**config.mk**
```make
export PLATFORM = ihp-sg13g2
export DESIGN_NAME = note_scheduler
export DESIGN_NICKNAME = d
export VERILOG_FILES = /design/src/rtl/note_scheduler.sv
export SDC_FILE = /design/constraint.sdc
export NUM_CORES = 1
export LEC_CHECK = 0
export BUFFER_PORTS_ARGS = -buffer_cell sg13g2_buf_2
export CORE_MARGIN = 22
export CORE_UTILIZATION = 62
export DETAILED_ROUTE_END_ITERATION = 10
export PLACE_DENSITY = 0.88
export SETUP_SLACK_MARGIN = 0.1
export SYNTH_ARGS = -nofsm -noshare
export SYNTH_HDL_FRONTEND = slang
export SYNTH_SLANG_ARGS = --single-unit
```
**constraint.sdc**
```tcl
create_clock -name frame_clk -period 4.55 [get_ports frame_clk]
set_input_delay 0.2275 -clock frame_clk [delete_from_list [all_inputs] [get_ports frame_clk]]
set_output_delay 0.2275 -clock frame_clk [all_outputs]
set_load 0.02 [all_outputs]
```
**src/rtl/note_scheduler.sv**
```systemverilog
// note_scheduler
//   Chart sequencer for the lane droppers. It walks a note chart held in an
//   external synchronous ROM and emits one-frame spawn pulses to the per-lane
//   droppers at scheduled frame offsets. It also tracks unresolved notes per
//   lane and accumulates score, combo and max combo from hit/miss reports.
//
// Ports
//   frame_clk   in   1               frame clock, sole clock
//   Reset       in   1               synchronous active-high reset
//   keycode     in   8               8'h2C start, 8'h29 abort, 8'h01 back to idle
//   chart_addr  out  ADDR_W          registered ROM address
//   chart_data  in   DELTA_W+LANES   {delta, lane_mask} for last cycle's chart_addr
//   hit         in   LANES           per-lane hit pulse from droppers
//   miss        in   LANES           per-lane miss pulse from droppers
//   spawn       out  LANES           one-cycle spawn pulse per lane (registered)
//   playing     out  1               high in FETCH, LOAD, WAIT, ISSUE, DRAIN
//   finished    out  1               high in DONE
//   score       out  SCORE_W         saturating hit count
//   combo       out  8               saturating consecutive-hit count
//   max_combo   out  8               highest combo this run
module note_scheduler #(
  parameter int LANES   = 4,
  parameter int ADDR_W  = 8,
  parameter int DELTA_W = 12,
  parameter int SCORE_W = 16
) (
  input  logic                     frame_clk,
  input  logic                     Reset,
  input  logic [7:0]               keycode,
  output logic [ADDR_W-1:0]        chart_addr,
  input  logic [DELTA_W+LANES-1:0] chart_data,
  input  logic [LANES-1:0]         hit,
  input  logic [LANES-1:0]         miss,
  output logic [LANES-1:0]         spawn,
  output logic                     playing,
  output logic                     finished,
  output logic [SCORE_W-1:0]       score,
  output logic [7:0]               combo,
  output logic [7:0]               max_combo
);

  localparam logic [2:0] S_IDLE  = 3'd0;
  localparam logic [2:0] S_FETCH = 3'd1;
  localparam logic [2:0] S_LOAD  = 3'd2;
  localparam logic [2:0] S_WAIT  = 3'd3;
  localparam logic [2:0] S_ISSUE = 3'd4;
  localparam logic [2:0] S_DRAIN = 3'd5;
  localparam logic [2:0] S_DONE  = 3'd6;

  // Number of set bits, kept LANES wide; callers zero-extend.
  function automatic logic [LANES-1:0] popcount(input logic [LANES-1:0] v);
    logic [LANES-1:0] c;
    c = {LANES{1'b0}};
    for (int i = 0; i < LANES; i++) begin
      c = c + {{(LANES-1){1'b0}}, v[i]};
    end
    return c;
  endfunction

  logic [2:0]         state_r, state_s;
  logic [DELTA_W-1:0] cnt_r, cnt_s;
  logic [LANES-1:0]   mask_r, mask_s;
  logic [LANES-1:0]   pending_r, pending_s;
  logic [ADDR_W-1:0]  addr_s;
  logic [SCORE_W-1:0] score_s;
  logic [7:0]         combo_s, max_s;

  logic               key_start_s, key_abort_s, key_idle_s;
  logic               playing_state_s, abort_s, issue_s, break_s;
  logic [LANES-1:0]   hm_s, collide_s, spawn_bits_s, hits_s, h_s;
  logic [8:0]         combo_sum_s;
  logic [SCORE_W:0]   score_sum_s;
  logic [DELTA_W-1:0] delta_s;

  assign key_start_s     = (keycode == 8'h2C);
  assign key_abort_s     = (keycode == 8'h29);
  assign key_idle_s      = (keycode == 8'h01);
  assign playing_state_s = (state_r == S_FETCH) || (state_r == S_LOAD) ||
                           (state_r == S_WAIT)  || (state_r == S_ISSUE) ||
                           (state_r == S_DRAIN);
  assign abort_s         = playing_state_s && key_abort_s;
  assign issue_s         = (state_r == S_ISSUE) && !abort_s;
  assign delta_s         = chart_data[DELTA_W+LANES-1:LANES];
  assign hm_s            = hit | miss;

  // A lane still holding an unresolved note (and not resolving it now)
  // cannot take another spawn; a hit or miss this cycle frees it in time.
  assign collide_s    = issue_s ? (mask_r & pending_r & ~hm_s) : {LANES{1'b0}};
  assign spawn_bits_s = issue_s ? (mask_r & ~collide_s) : {LANES{1'b0}};

  // Hit together with miss on one lane counts as a miss only.
  assign hits_s      = hit & pending_r & ~miss;
  assign h_s         = popcount(hits_s);
  assign break_s     = (|(miss & pending_r)) || (|collide_s);
  assign combo_sum_s = {1'b0, combo} + {{(9-LANES){1'b0}}, h_s};
  assign score_sum_s = {1'b0, score} + {{(SCORE_W+1-LANES){1'b0}}, h_s};

  // Sequencer next-state: chart walk, wait counter and ROM address.
  always_comb begin
    state_s = state_r;
    cnt_s   = cnt_r;
    mask_s  = mask_r;
    addr_s  = chart_addr;
    if (abort_s) begin
      state_s = S_IDLE;
      cnt_s   = {DELTA_W{1'b0}};
    end else begin
      case (state_r)
        S_IDLE: begin
          if (key_start_s) begin
            state_s = S_FETCH;
            addr_s  = {ADDR_W{1'b0}};
          end else begin
            state_s = S_IDLE;
          end
        end
        S_FETCH: begin
          state_s = S_LOAD;
        end
        S_LOAD: begin
          mask_s = chart_data[LANES-1:0];
          if (delta_s == {DELTA_W{1'b1}}) begin
            state_s = S_DRAIN;
          end else begin
            cnt_s   = delta_s;
            state_s = S_WAIT;
          end
        end
        S_WAIT: begin
          if (cnt_r == {DELTA_W{1'b0}}) begin
            state_s = S_ISSUE;
          end else begin
            cnt_s = cnt_r - {{(DELTA_W-1){1'b0}}, 1'b1};
          end
        end
        S_ISSUE: begin
          // The last ROM slot ends the chart; the address never wraps.
          if (chart_addr == {ADDR_W{1'b1}}) begin
            state_s = S_DRAIN;
          end else begin
            addr_s  = chart_addr + {{(ADDR_W-1){1'b0}}, 1'b1};
            state_s = S_FETCH;
          end
        end
        S_DRAIN: begin
          if (pending_r == {LANES{1'b0}}) begin
            state_s = S_DONE;
          end else begin
            state_s = S_DRAIN;
          end
        end
        S_DONE: begin
          if (key_idle_s) begin
            state_s = S_IDLE;
          end else begin
            state_s = S_DONE;
          end
        end
        default: begin
          state_s = S_IDLE;
        end
      endcase
    end
  end

  // Pending-note bookkeeping and saturating score/combo accumulation.
  always_comb begin
    pending_s = pending_r;
    score_s   = score;
    combo_s   = combo;
    max_s     = max_combo;
    if ((state_r == S_IDLE) && key_start_s) begin
      pending_s = {LANES{1'b0}};
      score_s   = {SCORE_W{1'b0}};
      combo_s   = 8'd0;
      max_s     = 8'd0;
    end else if (abort_s) begin
      pending_s = {LANES{1'b0}};
    end else begin
      // Resolve first, then set newly spawned lanes.
      pending_s = (pending_r & ~hm_s) | spawn_bits_s;
      if (break_s) begin
        combo_s = 8'd0;
      end else begin
        combo_s = combo_sum_s[8] ? 8'hFF : combo_sum_s[7:0];
        score_s = score_sum_s[SCORE_W] ? {SCORE_W{1'b1}} : score_sum_s[SCORE_W-1:0];
      end
      max_s = (combo_s > max_combo) ? combo_s : max_combo;
    end
  end

  // State and output registers; reset overrides every other event.
  always_ff @(posedge frame_clk) begin
    if (Reset) begin
      state_r    <= S_IDLE;
      cnt_r      <= {DELTA_W{1'b0}};
      mask_r     <= {LANES{1'b0}};
      pending_r  <= {LANES{1'b0}};
      chart_addr <= {ADDR_W{1'b0}};
      spawn      <= {LANES{1'b0}};
      playing    <= 1'b0;
      finished   <= 1'b0;
      score      <= {SCORE_W{1'b0}};
      combo      <= 8'd0;
      max_combo  <= 8'd0;
    end else begin
      state_r    <= state_s;
      cnt_r      <= cnt_s;
      mask_r     <= mask_s;
      pending_r  <= pending_s;
      chart_addr <= addr_s;
      spawn      <= spawn_bits_s;
      playing    <= (state_s == S_FETCH) || (state_s == S_LOAD) ||
                    (state_s == S_WAIT)  || (state_s == S_ISSUE) ||
                    (state_s == S_DRAIN);
      finished   <= (state_s == S_DONE);
      score      <= score_s;
      combo      <= combo_s;
      max_combo  <= max_s;
    end
  end

endmodule

```
Word level (Yosys, flattened, before mapping)
Index checks and enable logic that the tools add are counted.

word-level totals
  input port bits = 34
  register bits = 69
  logic and storage cells = 103

cells by class
  add/subtract/negate cells = 7
  reductions and logical operators = 28
  equality and inequality tests = 21
  multiplexer cells = 21
  magnitude comparators = 1
  bitwise gates (word level) = 14

operator list
  kind                                                 number
  2-to-1 mux 8 bit                                     6
  bitwise AND 4 bit                                    7
  2-to-1 mux 12 bit                                    2
  case mux 12 bit (2 select lines)                     1
  case mux 3 bit (7 select lines)                      1
  == test 3 bit (second input constant)                6
  adder 16 x 4 -> 17 bit                               1
  == test 8 x 6 -> 1 bit (second input constant)       2
  2-to-1 mux 16 bit                                    1
  case mux 8 bit (2 select lines)                      1
  2-to-1 mux 3 bit                                     5
  == test 12 bit (second input constant)               1
  == test 3 x 2 -> 1 bit (second input constant)       4
  logical NOT 12 bit                                   1
  NOT 4 bit                                            3
  subtractor 12 x 1 -> 12 bit (second input constant)  1
  adder 8 x 4 -> 9 bit                                 1
  logical OR 1 bit                                     9
  adder 8 x 1 -> 8 bit (second input constant)         1
  == test 8 x 1 -> 1 bit (second input constant)       1
  == test 8 bit (second input constant)                1
  greater-than comparator 8 bit                        1
  2-to-1 mux 4 bit                                     2
  != test 2 bit (second input constant)                4
  19 further kinds                                     29

Logic depth before layout (Yosys ltp)
Gate-level depths: netlist (run 1).

  depth in word-level cells = 16
  gate-level depth with buffers = 14
  mapped depth without buffers = 10

Least setup slack after synthesis (run 1)
Ideal clock, no wire load.

  path type = in2reg
  from = input miss[3]
  to = register max_combo[6]
  path buffers = 2
  arrival time = 1.957 ns
  stages on the path = 12
  library setup time = 0.122 ns
  setup slack = 2.471 ns
  path through = nand3b_1 -> buf_4 -> nor2_2 -> a221oi_1 -> nor4_2 -> a21o_2 -> nand3b_1 -> a221oi_1 -> nand4_1 -> a221oi_1 -> buf_4 -> mux2_1

between the ends
  longest elaborated chain between the ends = 11

RTL lines
  element                                                       RTL line  source
  start: declaration                                            33        input logic [LANES-1:0] miss,
  branches (longest 6 deep; another with adder 8 x 4 -> 9 bit)  --
  2-to-1 mux 8 bit (*)                                          182       if (break_s) begin
  2-to-1 mux 8 bit (*)                                          177       end else if (abort_s) begin
  2-to-1 mux 8 bit (*)                                          172       if ((state_r == S_IDLE) && key_start_s) begin
  greater-than comparator 8 bit                                 188       max_s = (combo_s > max_combo) ? combo_s : max_combo;
  AND reduction 2 bit (no line)                                 --
  end signal: assignment                                        219       max_combo <= max_s;
  end: declaration                                              39        output logic [7:0] max_combo

Mark *: on every way between the ends. The select of a mux whose other input is x is not followed.
A chain may end at the register's enable or synchronous reset.

Worst setup path in the final report (run 1)
  from = register pending_r[3]
  to = register max_combo[0]

between the ends
  longest elaborated chain between the ends = 10

RTL lines
  element                                                     RTL line  source
  start: declaration                                          63        logic [LANES-1:0] pending_r, pending_s;
  start signal: assignment                                    198       pending_r <= {LANES{1'b0}};
  start signal: assignment                                    210       pending_r <= pending_s;
  bitwise AND 4 bit (on tied branches) (2 in a row)           92, 88
  adder 3 x 1 -> 4 bit or 2-to-1 mux 4 bit (tied branches)    55, 88
  adder 8 x 4 -> 9 bit or OR reduction 4 bit (tied branches)  95, 94
  2-to-1 mux 8 bit or logical OR 1 bit (tied branches)        185, 94
  2-to-1 mux 8 bit (*)                                        182
  2-to-1 mux 8 bit (*)                                        177
  2-to-1 mux 8 bit (*)                                        172
  greater-than comparator 8 bit                               188
  AND reduction 2 bit (no line)                               --

Every way passes the cells marked *; elsewhere a longest branch is shown, timed or not. The select of a mux whose other input is x is not followed.

==> key figures, run 1 <==
Layout
  • P&R area growth vs syn: 18.4%
  • Design area: 9440 um2
  • Antenna diodes: 0
  • Utilization after layout: 0.760
  • Nets@finish: 722
  • Fillers: 589
  • Layout cell share with drive strength beyond 1: 0.158
  • Finished Layout Cells: 697

Detailed routing
  • Routed len/inst: 23.1 um
  • Top Layer Used: Metal4
  • Drt first pass iters: 4
  • Routed WL: 16.1 mm
  • Metal4 wire length: ~720 um
  • # DRC: 0
  • Metal3 WL post-DR: a little over 7 mm
  • Initial DRC count: roughly 280
  • Metal2 Wirelength: 8.32 mm
  • Antenna Violating Nets Remaining: 0
  • Vias: between 4000 and 5000
  • Vias per cell: around 6.0

Clocking
  • # hold bufs at CTS: 0
  • Worst-path clk slew: 0.03 ns
  • Number of buffers created by CTS: 17
  • Worst-Skew Late Latency: 0.32 ns
  • Clk sinks: 69
  • CTS resizes: 0
  • Max H-tree Level: 4
  • Clock Tree Root: buf_4
  • Clock tree from TritonCTS: done
  • Post-CTS Setup Bufs: 0
  • Max Root-Sink Buffers: 2

GRT
  • Remaining Overflow, GRT: 0
  • Total GRT Usage: 0.0899
  • Vias in the first global route: between 4000 and 5000
  • Pin count of the biggest net entering global routing: 17
  • First-pass GRT wire length: approximately 25 mm
  • Initial antenna violation count: 0

Synth
  • Gate count of the mapped netlist: 530
  • Synth warn: 1
  • Yosys cell types: 40
  • Syn avg cell area: 15.0 um2
  • Post-Syn Area: 7970 um2
  • Register bit total from synthesis: between 60 and 70
  • Register area share after synthesis: 0.424

Timing
  • RSZ-0062 raised after global routing: false
  • Setup tns final: 0 ns
  • Least-Margin Pin Slew: between 0.5 and 0.6 ns
  • Clock Skew: 0.00347 ns
  • Max-fanout violation count: 1
  • Final Hold Fails: 0
  • Hold slack: between 0.15 and 0.2 ns
  • Final Cycle Share: 0.626
  • Fin crit period: between 2 and 3 ns
  • Pins Over Slew Limit: 0
  • Achievable Freq: between 0.3 and 0.4 GHz
  • Max-Slew Margin vs Limit: 0.762
  • Final setup violation count: 0

Power
  • Comb pwr share: 0.028
  • Flop pwr share: 0.632
  • Leak: between 200 and 250 nW
  • Cell area power density: between 100 and 150 nW/um2
  • P_int: between 1 and 1.5 mW
  • Clk pwr share: 0.339
  • P_sw: about 0.19 mW
  • Switching share of power: 0.148
  • Maximum vdd drop: around 1.7 mV

Setup path
  • RR Startpoint: pending_r[3]$_SDFF_PP0_
  • Setup crit end kind: register
  • Slowest stage delay, CP: around 0.53 ns
  • Flop2flop setup slack: between 1.5 and 2 ns
  • Slowest CP cell: a221oi_1
  • Arrival @ worst endpoint: between 3 and 4 ns
  • Startpoint types: register
  • Most repeated library cell on the critical path: a221oi_1
  • CP Class: reg -> reg
  • Worst r2r path cells: 12
  • Worst R2R End: max_combo[0]$_SDFFE_PP0P_
  • CP Cell Sequence: nand3b_1 -> buf_1 -> nor2_2 -> a221oi_1 -> nor4_2 -> buf_1 -> a21o_2 -> nand3b_1 -> a221oi_1 -> nand4_1 -> a221oi_1 -> mux2_1
  • CP Max Fanout: 8
  • Critical Path RT: about 4.8 ns

Die
  • IO Pins: 80
  • Die area: around 25000 um2
  • Tap Count: 0
  • Core area: between 10000 and 15000 um2
  • Die width: about 160 um
  • Die Height: between 150 and 200 um
  • Std cell rows: 29
  • Starting Density: 0.642

Placement
  • PortBufs: 79
  • Post-DP HPWL: around 13 mm
  • DP Area: around 9000 um2
  • Placed Cells: about 670
  • GPL Wtd Cong: 0.518

Min path
  • Hold_sp: chart_data[15]
  • Worst Hold Class: in -> reg
  • Hold path endpoint: cnt_r[11]$_SDFFE_PP0P_
  • WHS Path Cells: 3

Run status
  • Status: finished with violations
  • Failing checks: fanout limit

Flow run
  • Max-cap viol count: 0
==> synth_stat cells (all sizes together) <==
master	n	area share
nor3	20	0.025
o21ai	38	0.043
or4	2	0.0039
and2	22	0.025
and3	10	0.016
nor2	63	0.058
nand3	13	0.015
a21o	9	0.015
dfrbpq	69	0.42
or3	4	0.0066
xnor2	15	0.027
inv	27	0.018
a21oi	42	0.048
a221oi	9	0.016
or2	7	0.0082
a22oi	20	0.027
nor2b	21	0.024
nand2	33	0.031
tiehi	1	0.00091
buf	33	0.047
nand2b	14	0.016
mux2	18	0.041
nand3b	12	0.019
xor2	1	0.0018
nor4	9	0.016
and4	3	0.0055
nand4	15	0.020
==> how the worst max path moves through the flow <==
stage	slack [ns]	start	to
floorplan	2.47	miss[3]	max_combo[6]$_SDFFE_PP0P_
global placement	1.83	miss[3]	max_combo[1]$_SDFFE_PP0P_
detailed placement	1.61	miss[3]	max_combo[6]$_SDFFE_PP0P_
CTS	1.70	pending_r[3]$_SDFF_PP0_	max_combo[6]$_SDFFE_PP0P_
global route	1.46	pending_r[3]$_SDFF_PP0_	max_combo[6]$_SDFFE_PP0P_
finish	1.70	pending_r[3]$_SDFF_PP0_	max_combo[0]$_SDFFE_PP0P_
==> cells in the final DEF, fill, tap and decap left out, drive strengths merged <==
cell,count
or4,2
nor2b,21
dfrbpq,69
nand2,33
xor2,1
or2,7
and4,3
inv,38
nand3,13
nand2b,14
and2,22
mux2,18
buf,121
a221oi,9
a22oi,20
nor2,63
a21o,9
tiehi,69
and3,10
or3,4
nand4,15
a21oi,42
nor3,20
xnor2,15
nand3b,12
o21ai,38
nor4,9
==> stage by stage <==
| step | total power, mW | worst slack, ns |
|---|---|---|
| after floorplan | 0.849 | 2.47 |
| after global placement | 0.864 | 1.83 |
| after detailed placement | 0.865 | 1.61 |
| after CTS | 1.30 | 1.70 |
| after global routing | 1.33 | 1.46 |
| final | 1.30 | 1.70 |
==> worst max-delay path: cells and delay by family, from the launching register on <==
kind | cells | cell delay, ns
and+or+nand+nor | 5 | 0.89
buffers and inverters | 2 | 0.39
AOI/OAI and AO/OA | 4 | 0.95
DFF | 1 | 0.21
muxes | 1 | 0.27
==> cells by family after synthesis <==
group / count (synthesis) / share of synthesized area
flip-flops: 69 / 0.424
XOR/XNOR: 16 / 0.0291
multiplexers: 18 / 0.0412
AO/OA/AOI/OAI: 118 / 0.149
buffers and inverters: 60 / 0.0658
other: 1 / 0.000911
AND/OR/NAND/NOR: 248 / 0.290
==> flip-flops by register name, summed over array words and instances (netlist names) <==
signal	flops
chart_addr	8
cnt_r	12
combo	8
finished	1
mask_r	4
max_combo	8
pending_r	4
playing	1
score	16
spawn	4
state_r	3
==> power by group through the flow <==
stage / registers, mW / logic, mW / clock network, mW
global route: 0.821 / 0.0416 / 0.471
floorplan: 0.830 / 0.0195 / 0
detailed placement: 0.830 / 0.0352 / 0
finish: 0.821 / 0.0370 / 0.441
global placement: 0.830 / 0.0344 / 0
CTS: 0.821 / 0.0354 / 0.448
==> layer usage <==
layer	vias to the layer above	GRT usage
Metal5	-	0
Metal4	0	0.00113
Metal3	144	0.137
Metal2	1884	0.233
Metal1	2161	-
==> cell type report <==
cell class	instances	area [um2]	share of cell area
timing repair buffer	104	898	0.0952
clock inverter	11	59.9	0.00634
inverter	27	147	0.0156
multi-input combinational	400	4060	0.430
sequential	69	3380	0.358
clock buffer	17	392	0.0415
tie	69	501	0.0531
No activity file was read; power rests on OpenSTA's default activity.
==> run 2: changes to the inputs <==
Settings changed: CORE_UTILIZATION 62 to 52, PLACE_DENSITY 0.88 to 0.78.
Clock period 4.55 ns to 2.35 ns, I/O delays scaled along.
==> run 2 against run 1 <==
The flow still finishes with violations (fanout limit). Largest power group unchanged. Largest cell class unchanged. Via count up 1.6%. Fmax up 30%. Clock power up 97%. Final area up 4.7%. Utilization down 9.8 points. Highest routed layer unchanged.
==> key figures, run 2 (synthesis gave the netlist of run 1 again) <==
Run status
  • Status: finished with violations
  • Failing checks: fanout limit

Clocking
  • Clock tree from TritonCTS: done
  • Max Root-Sink Buffers: 2 (unchanged)
  • Clock Tree Root: buf_4
  • Clk sinks: 69 (unchanged)
  • Worst-path clk slew: 0.03 ns (about the same)
  • Max H-tree Level: 4 (unchanged)
  • Worst-Skew Late Latency: 0.34 ns (+0.02 ns)
  • Number of buffers created by CTS: 17 (unchanged)

Die
  • IO Pins: 80 (unchanged)
  • Die width: 168 um (+6.6%)
  • Tap Count: 0 (unchanged)
  • Die Height: 168 um (+6.6%)
  • Std cell rows: 32 (+10%)
  • Core area: 14900 um2 (+20%)
  • Starting Density: 0.534 (-0.108)
  • Die area: 28200 um2 (+14%)

Detailed routing
  • Vias per cell: 5.76 (-4.2%)
  • Routed len/inst: 22.4 um (-3.0%)
  • Routed WL: 16.5 mm (+2.8%)
  • Metal4 wire length: 643 um (-10%)
  • Top Layer Used: Metal4
  • Antenna Violating Nets Remaining: 0 (unchanged)
  • Vias: 4256 (+1.6%)
  • # DRC: 0 (unchanged)
  • Drt first pass iters: 4 (unchanged)
  • Metal3 WL post-DR: 6.87 mm (-2.5%)
  • Initial DRC count: 329 (+20%)
  • Metal2 Wirelength: 9.03 mm (+8.5%)

Min path
  • Worst Hold Class: in -> reg
  • WHS Path Cells: 3 (unchanged)

Setup path
  • Setup crit end kind: register
  • Worst r2r path cells: 13 (+1)
  • Critical path depth: 13 (+1)
  • WP buf/inv: 3 (+1)
  • Flop2flop setup slack: 0.17 ns (-1.54 ns)
  • CP Class: reg -> reg
  • Critical Path RT: 2.57 ns (-2.18 ns)
  • Slowest CP cell: mux2_2
  • Crit path max-delay family: simple AND/OR/NAND/NOR gates
  • CP Cell Sequence: nand3b_1 -> buf_1 -> nand2_1 -> a221oi_1 -> buf_1 -> nor4_2 -> mux2_2 -> nor2_1 -> or4_2 -> nand4_1 -> a221oi_1 -> buf_4 -> mux2_1
  • Arrival @ worst endpoint: 2.40 ns (-0.65 ns)
  • CP Max Fanout: 7 (-1)
  • Slowest stage delay, CP: 0.26 ns (-0.27 ns)
  • Startpoint types: register

Timing
  • Least-Margin Pin Slew: 0.359 ns (-0.238 ns)
  • Clock Skew: 0.00620 ns (+0.00273 ns)
  • Achievable Freq: 0.458 GHz (+30%)
  • Pins Over Slew Limit: 0 (unchanged)
  • Final Hold Fails: 0 (unchanged)
  • Final Cycle Share: 0.929 (+0.303)
  • Final setup violation count: 0 (unchanged)
  • Max-Slew Margin vs Limit: 0.857 (+0.0951)
  • Fin crit period: 2.18 ns (-0.664 ns)
  • Max-fanout violation count: 1 (unchanged)

GRT
  • Total GRT Usage: 0.0795 (-0.0104)
  • Initial antenna violation count: 0 (unchanged)
  • First-pass GRT wire length: 26.2 mm (+3.7%)
  • Remaining Overflow, GRT: 0 (unchanged)
  • Vias in the first global route: 4166 (+1.1%)
  • Pin count of the biggest net entering global routing: 17 (unchanged)

Placement
  • Post-DP HPWL: 12.7 mm (-1.7%)
  • DP Area: 9070 um2 (+0.93%)
  • GPL Wtd Cong: 0.525 (+1.4%)
  • PortBufs: 79 (unchanged)

Power
  • Leak: 368 nW (+57%)
  • Maximum vdd drop: 2.60 mV (+53%)
  • Tot Pwr: 2.53 mW (+95%)
  • Cell area power density: 256 nW/um2 (+86%)

Layout
  • Layout cell share with drive strength beyond 1: 0.172 (+0.0140)
  • Largest register FFs: 16 (unchanged)
  • Nets@finish: 764 (+5.8%)
  • Top reg by flops: score
  • Most common cell after layout, fill and taps aside: buf_2
  • Commonest cells after routing, fill and taps aside: buf_2 (81), tiehi (69), dfrbpq_1 (68)
  • Antenna diodes: 0 (unchanged)
  • Design area: 9880 um2 (+4.7%)
  • Fillers: 761 (+29%)
  • P&R area growth vs syn: 23.9%
  • Biggest regs: score: 16 flops, cnt_r: 12 flops
  • Utilization after layout: 0.662 (-0.0980)

Flow run
  • Max-cap viol count: 0 (unchanged)
-- run 2: cell types whose count changed in the layout (fill, tap and decap cells not counted), moves of 3 or more --
cell    previous run  this run
buf_4              1         7
nor4_2             3         6
buf_1             25        56
nor4_1             6         3
-- run 2: area by class of cell --
class	count	area, um2	share of cell area
multi-input combinational	400	4110	0.416
clock buffer	17	392	0.0397
timing repair buffer	146	1280	0.130
clock inverter	11	59.9	0.00606
tie	69	501	0.0507
inverter	27	147	0.0149
sequential	69	3380	0.342
-- run 2: timing repair --
item | in CTS | in global routing
setup buffers | 9 | 23
endpoints found under the setup margin | 16 | 13
pin swaps | 7 | 10
hold endpoints to repair | 0 | 2
gates resized for setup | 1 | 11
hold buffers | 0 | 2
-- run 2: power breakdown --
| group | internal (mW) | switching, mW |
|---|---|---|
| sequential | 1.59 | 0.000663 |
| clock | 0.527 | 0.340 |
| combinational | 0.0295 | 0.0423 |
-- run 2: worst reg2reg max path: stages, from the launching register on --
cell	delay, ns
dfrbpq_1	0.21
nand3b_1	0.17
buf_1	0.13
nand2_1	0.05
a221oi_1	0.10
buf_1	0.11
nor4_2	0.20
mux2_2	0.26
nor2_1	0.08
or4_2	0.11
nand4_1	0.15
a221oi_1	0.17
buf_4	0.16
mux2_1	0.16
-- run 2: final timing paths --
path                                             endpoint                    start
worst max-delay path            max_combo[2]$_SDFFE_PP0P_  pending_r[1]$_SDFF_PP0_
worst max register to register  max_combo[2]$_SDFFE_PP0P_  pending_r[1]$_SDFF_PP0_
worst min-delay path              pending_r[2]$_SDFF_PP0_                   hit[2]
worst min register to register        spawn[1]$_SDFF_PP0_   mask_r[1]$_SDFFE_PP0P_
-- run 2: per-stage QoR --
stage	worst slack, ns	cells	setup TNS (ns)	hold slack (ns)
floorplan	0.316	598	0	0.261
global placement	0.118	677	0	0.299
detailed placement	0.00789	677	0	0.307
CTS	0.105	714	0	0.000709
global route	-0.0278	739	-0.0345	0.00964
finish	0.166	739	0	0.0328
-- run 2: routing by layer --
| layer | vias up | GRT usage |
|---|---|---|
| Metal5 | - | 0 |
| Metal4 | 0 | 0 |
| Metal3 | 122 | 0.117 |
| Metal2 | 1883 | 0.212 |
| Metal1 | 2251 | - |
==> run 3: changes to the inputs <==
==> constraint.sdc (replaced) <==
create_clock -name frame_clk -period 2.35 [get_ports frame_clk]
set_input_delay 0.235 -clock frame_clk [delete_from_list [all_inputs] [get_ports frame_clk]]
set_output_delay 0.235 -clock frame_clk [all_outputs]
set_load 0.02 [all_outputs]
==> run 3 against run 2 <==
The flow still finishes with violations (fanout limit). Critical path depth rose by 3. Clock power about the same. Sequential power about the same. First-iteration DRC count fell by 15%. Final cell count is 0.27% lower. Sequential share of layout area is 0.14 points higher. Critical endpoint unchanged.
==> key figures, run 3 (synthesis gave the netlist of run 1 again) <==
Detailed routing
  • Metal4 wire length: 842 um (+31%)
  • # DRC: 0 (unchanged)
  • Metal3 WL post-DR: 6.80 mm (-1.0%)
  • Antenna Violating Nets Remaining: 0 (unchanged)
  • Vias per cell: 5.87 (+1.8%)
  • Metal2 Wirelength: 9.07 mm (+0.40%)
  • Routed len/inst: 22.7 um (+1.3%)
  • Initial DRC count: 281 (-15%)
  • Routed WL: 16.7 mm (+1.0%)
  • Top Layer Used: Metal4
  • Vias: 4323 (+1.6%)
  • Drt first pass iters: 5 (+1)

Timing
  • Final Hold Fails: 0 (unchanged)
  • Least-Margin Pin Slew: 0.385 ns (+0.0258 ns)
  • Max-Slew Margin vs Limit: 0.846 (-0.0103)
  • RSZ-0062 raised after global routing: true
  • Hold slack: 0.146 ns (+0.113 ns)
  • Clock Skew: 0.00771 ns (+0.00151 ns)
  • Fin crit period: 2.22 ns (+0.0347 ns)
  • Final Cycle Share: 0.944 (+0.0148)
  • Achievable Freq: 0.451 GHz (-1.6%)
  • Final setup violation count: 0 (unchanged)
  • Max-fanout violation count: 1 (unchanged)
  • Pins Over Slew Limit: 0 (unchanged)

Layout
  • Biggest regs: score: 16 flops, cnt_r: 12 flops
  • Commonest cells after routing, fill and taps aside: buf_2 (85), tiehi (69), dfrbpq_1 (66)
  • Largest register FFs: 16 (unchanged)
  • Top reg by flops: score
  • Finished Layout Cells: 737 (-0.27%)
  • Design area: 9850 um2 (-0.29%)
  • Layout cell share with drive strength beyond 1: 0.180 (+0.00861)
  • Nets@finish: 762 (-0.26%)
  • P&R area growth vs syn: 23.6%
  • Most common cell after layout, fill and taps aside: buf_2
  • Fillers: 765 (+0.53%)
  • Antenna diodes: 0 (unchanged)

Placement
  • GPL Wtd Cong: 0.530 (+0.78%)
  • Placed Cells: 680 (+0.44%)
  • PortBufs: 79 (unchanged)
  • DP Area: 9080 um2 (+0.10%)
  • Post-DP HPWL: 12.9 mm (+1.6%)

Power
  • Cell area power density: 257 nW/um2 (+0.33%)
  • Leak: 368 nW (about the same)
  • Tot Pwr: 2.53 mW (about the same)
  • Maximum vdd drop: 4.20 mV (+62%)

Setup path
  • Startpoint types: register
  • CP Cell Sequence: nand3b_1 -> buf_4 -> buf_1 -> nand2_2 -> buf_2 -> a221oi_1 -> nor3_2 -> buf_1 -> buf_1 -> and4_1 -> a221oi_1 -> or4_2 -> nand4_1 -> a221oi_1 -> buf_4 -> mux2_1
  • Worst R2R End: max_combo[2]$_SDFFE_PP0P_
  • Setup crit end kind: register
  • Flop2flop setup slack: 0.13 ns (-0.03 ns)
  • Slowest CP cell: a221oi_1
  • Slowest stage delay, CP: 0.20 ns (-0.06 ns)
  • RR Startpoint: pending_r[3]$_SDFF_PP0_
  • Worst r2r path cells: 16 (+3)
  • CP Class: reg -> reg
  • Critical Path RT: 2.56 ns (about the same)
  • Arrival @ worst endpoint: 2.43 ns (+0.03 ns)
  • CP Max Fanout: 7 (unchanged)

Die
  • Std cell rows: 32 (unchanged)
  • Core area: 14900 um2 (unchanged)
  • IO Pins: 80 (unchanged)
  • Die Height: 168 um (unchanged)
  • Starting Density: 0.534 (unchanged)
  • Die width: 168 um (unchanged)
  • Die area: 28200 um2 (unchanged)
  • Tap Count: 0 (unchanged)

Min path
  • Hold_sp: hit[3]
  • Hold path endpoint: pending_r[3]$_SDFF_PP0_
  • Worst Hold Class: in -> reg
  • WHS Path Cells: 3 (unchanged)

Clocking
  • Number of buffers created by CTS: 17 (unchanged)
  • Max H-tree Level: 4 (unchanged)
  • Clock tree from TritonCTS: done
  • Worst-path clk slew: 0.03 ns (about the same)
  • Max Root-Sink Buffers: 2 (unchanged)
  • Clock Tree Root: buf_4
  • Worst-Skew Late Latency: 0.33 ns (about the same)
  • Clk sinks: 69 (unchanged)

Flow run
  • Max-cap viol count: 0 (unchanged)

GRT
  • Pin count of the biggest net entering global routing: 17 (unchanged)
  • Total GRT Usage: 0.0787 (-0.000804)
  • First-pass GRT wire length: 25.7 mm (-2.0%)
  • Vias in the first global route: 4081 (-2.0%)
  • Initial antenna violation count: 0 (unchanged)
  • Remaining Overflow, GRT: 0 (unchanged)

Run status
  • Status: finished with violations
  • Failing checks: fanout limit
-- run 3: worst max-delay path by stage --
stage          cells after the start                   endpoint                     from
2_1_floorplan                     12  max_combo[6]$_SDFFE_PP0P_                  miss[3]
3_3_place_gp                      13      score[5]$_SDFFE_PP0P_                  miss[3]
3_5_place_dp                      13      score[6]$_SDFFE_PP0P_                  miss[3]
4_1_cts                           14  max_combo[2]$_SDFFE_PP0P_  pending_r[0]$_SDFF_PP0_
5_1_grt                           16  max_combo[1]$_SDFFE_PP0P_  pending_r[3]$_SDFF_PP0_
6_report                          16  max_combo[2]$_SDFFE_PP0P_  pending_r[3]$_SDFF_PP0_
-- run 3: worst max-delay path, delay by kind of cell, from the launching register on --
family / cells / cell delay [ns]
AND/OR/NAND/NOR: 6 / 0.61
multiplexers: 1 / 0.16
buffers and inverters: 6 / 0.60
AO/OA/AOI/OAI: 3 / 0.53
flip-flops: 1 / 0.19
-- run 3: area by class of cell --
class,count,area (um2),share of cell area
Timing Repair Buffer,144,1250,0.127
Clock buffer,17,392,0.0398
Clock inverter,11,59.9,0.00608
Inverter,27,147,0.0149
Sequential cell,69,3390,0.344
Multi-Input combinational cell,400,4110,0.417
Tie cell,69,501,0.0508
-- run 3: layer usage --
layer | up-vias | track usage
Metal1 | 2244 | -
Metal2 | 1903 | 0.213
Metal3 | 176 | 0.114
Metal4 | 0 | 0
Metal5 | - | 0
-- run 3: repair_timing --
| item | 4_1_cts | 5_1_grt |
|---|---|---|
| setup endpoints to repair | 14 | 18 |
| setup buffers | 7 | 22 |
| pin swaps | 5 | 23 |
| resized for setup | 0 | 20 |
| hold buffers | 0 | 0 |
-- run 3: where the power goes --
part	internal [mW]	switching, mW	total [mW]
registers	1.59	0.000689	1.59
clock network	0.526	0.343	0.870
logic	0.0278	0.0424	0.0702
-- run 3: stage by stage --
| stage | setup slack, ns | setup TNS [ns] | util |
|---|---|---|---|
| 4_1_cts | 0.105 | 0 | 0.643 |
| 5_1_grt | -0.0301 | -0.135 | 0.660 |
| 3_5_place_dp | -0.0568 | -0.478 | 0.608 |
| 3_3_place_gp | 0.0207 | 0 | 0.608 |
| 2_1_floorplan | 0.264 | 0 | - |
| 6_report | 0.131 | 0 | 0.660 |
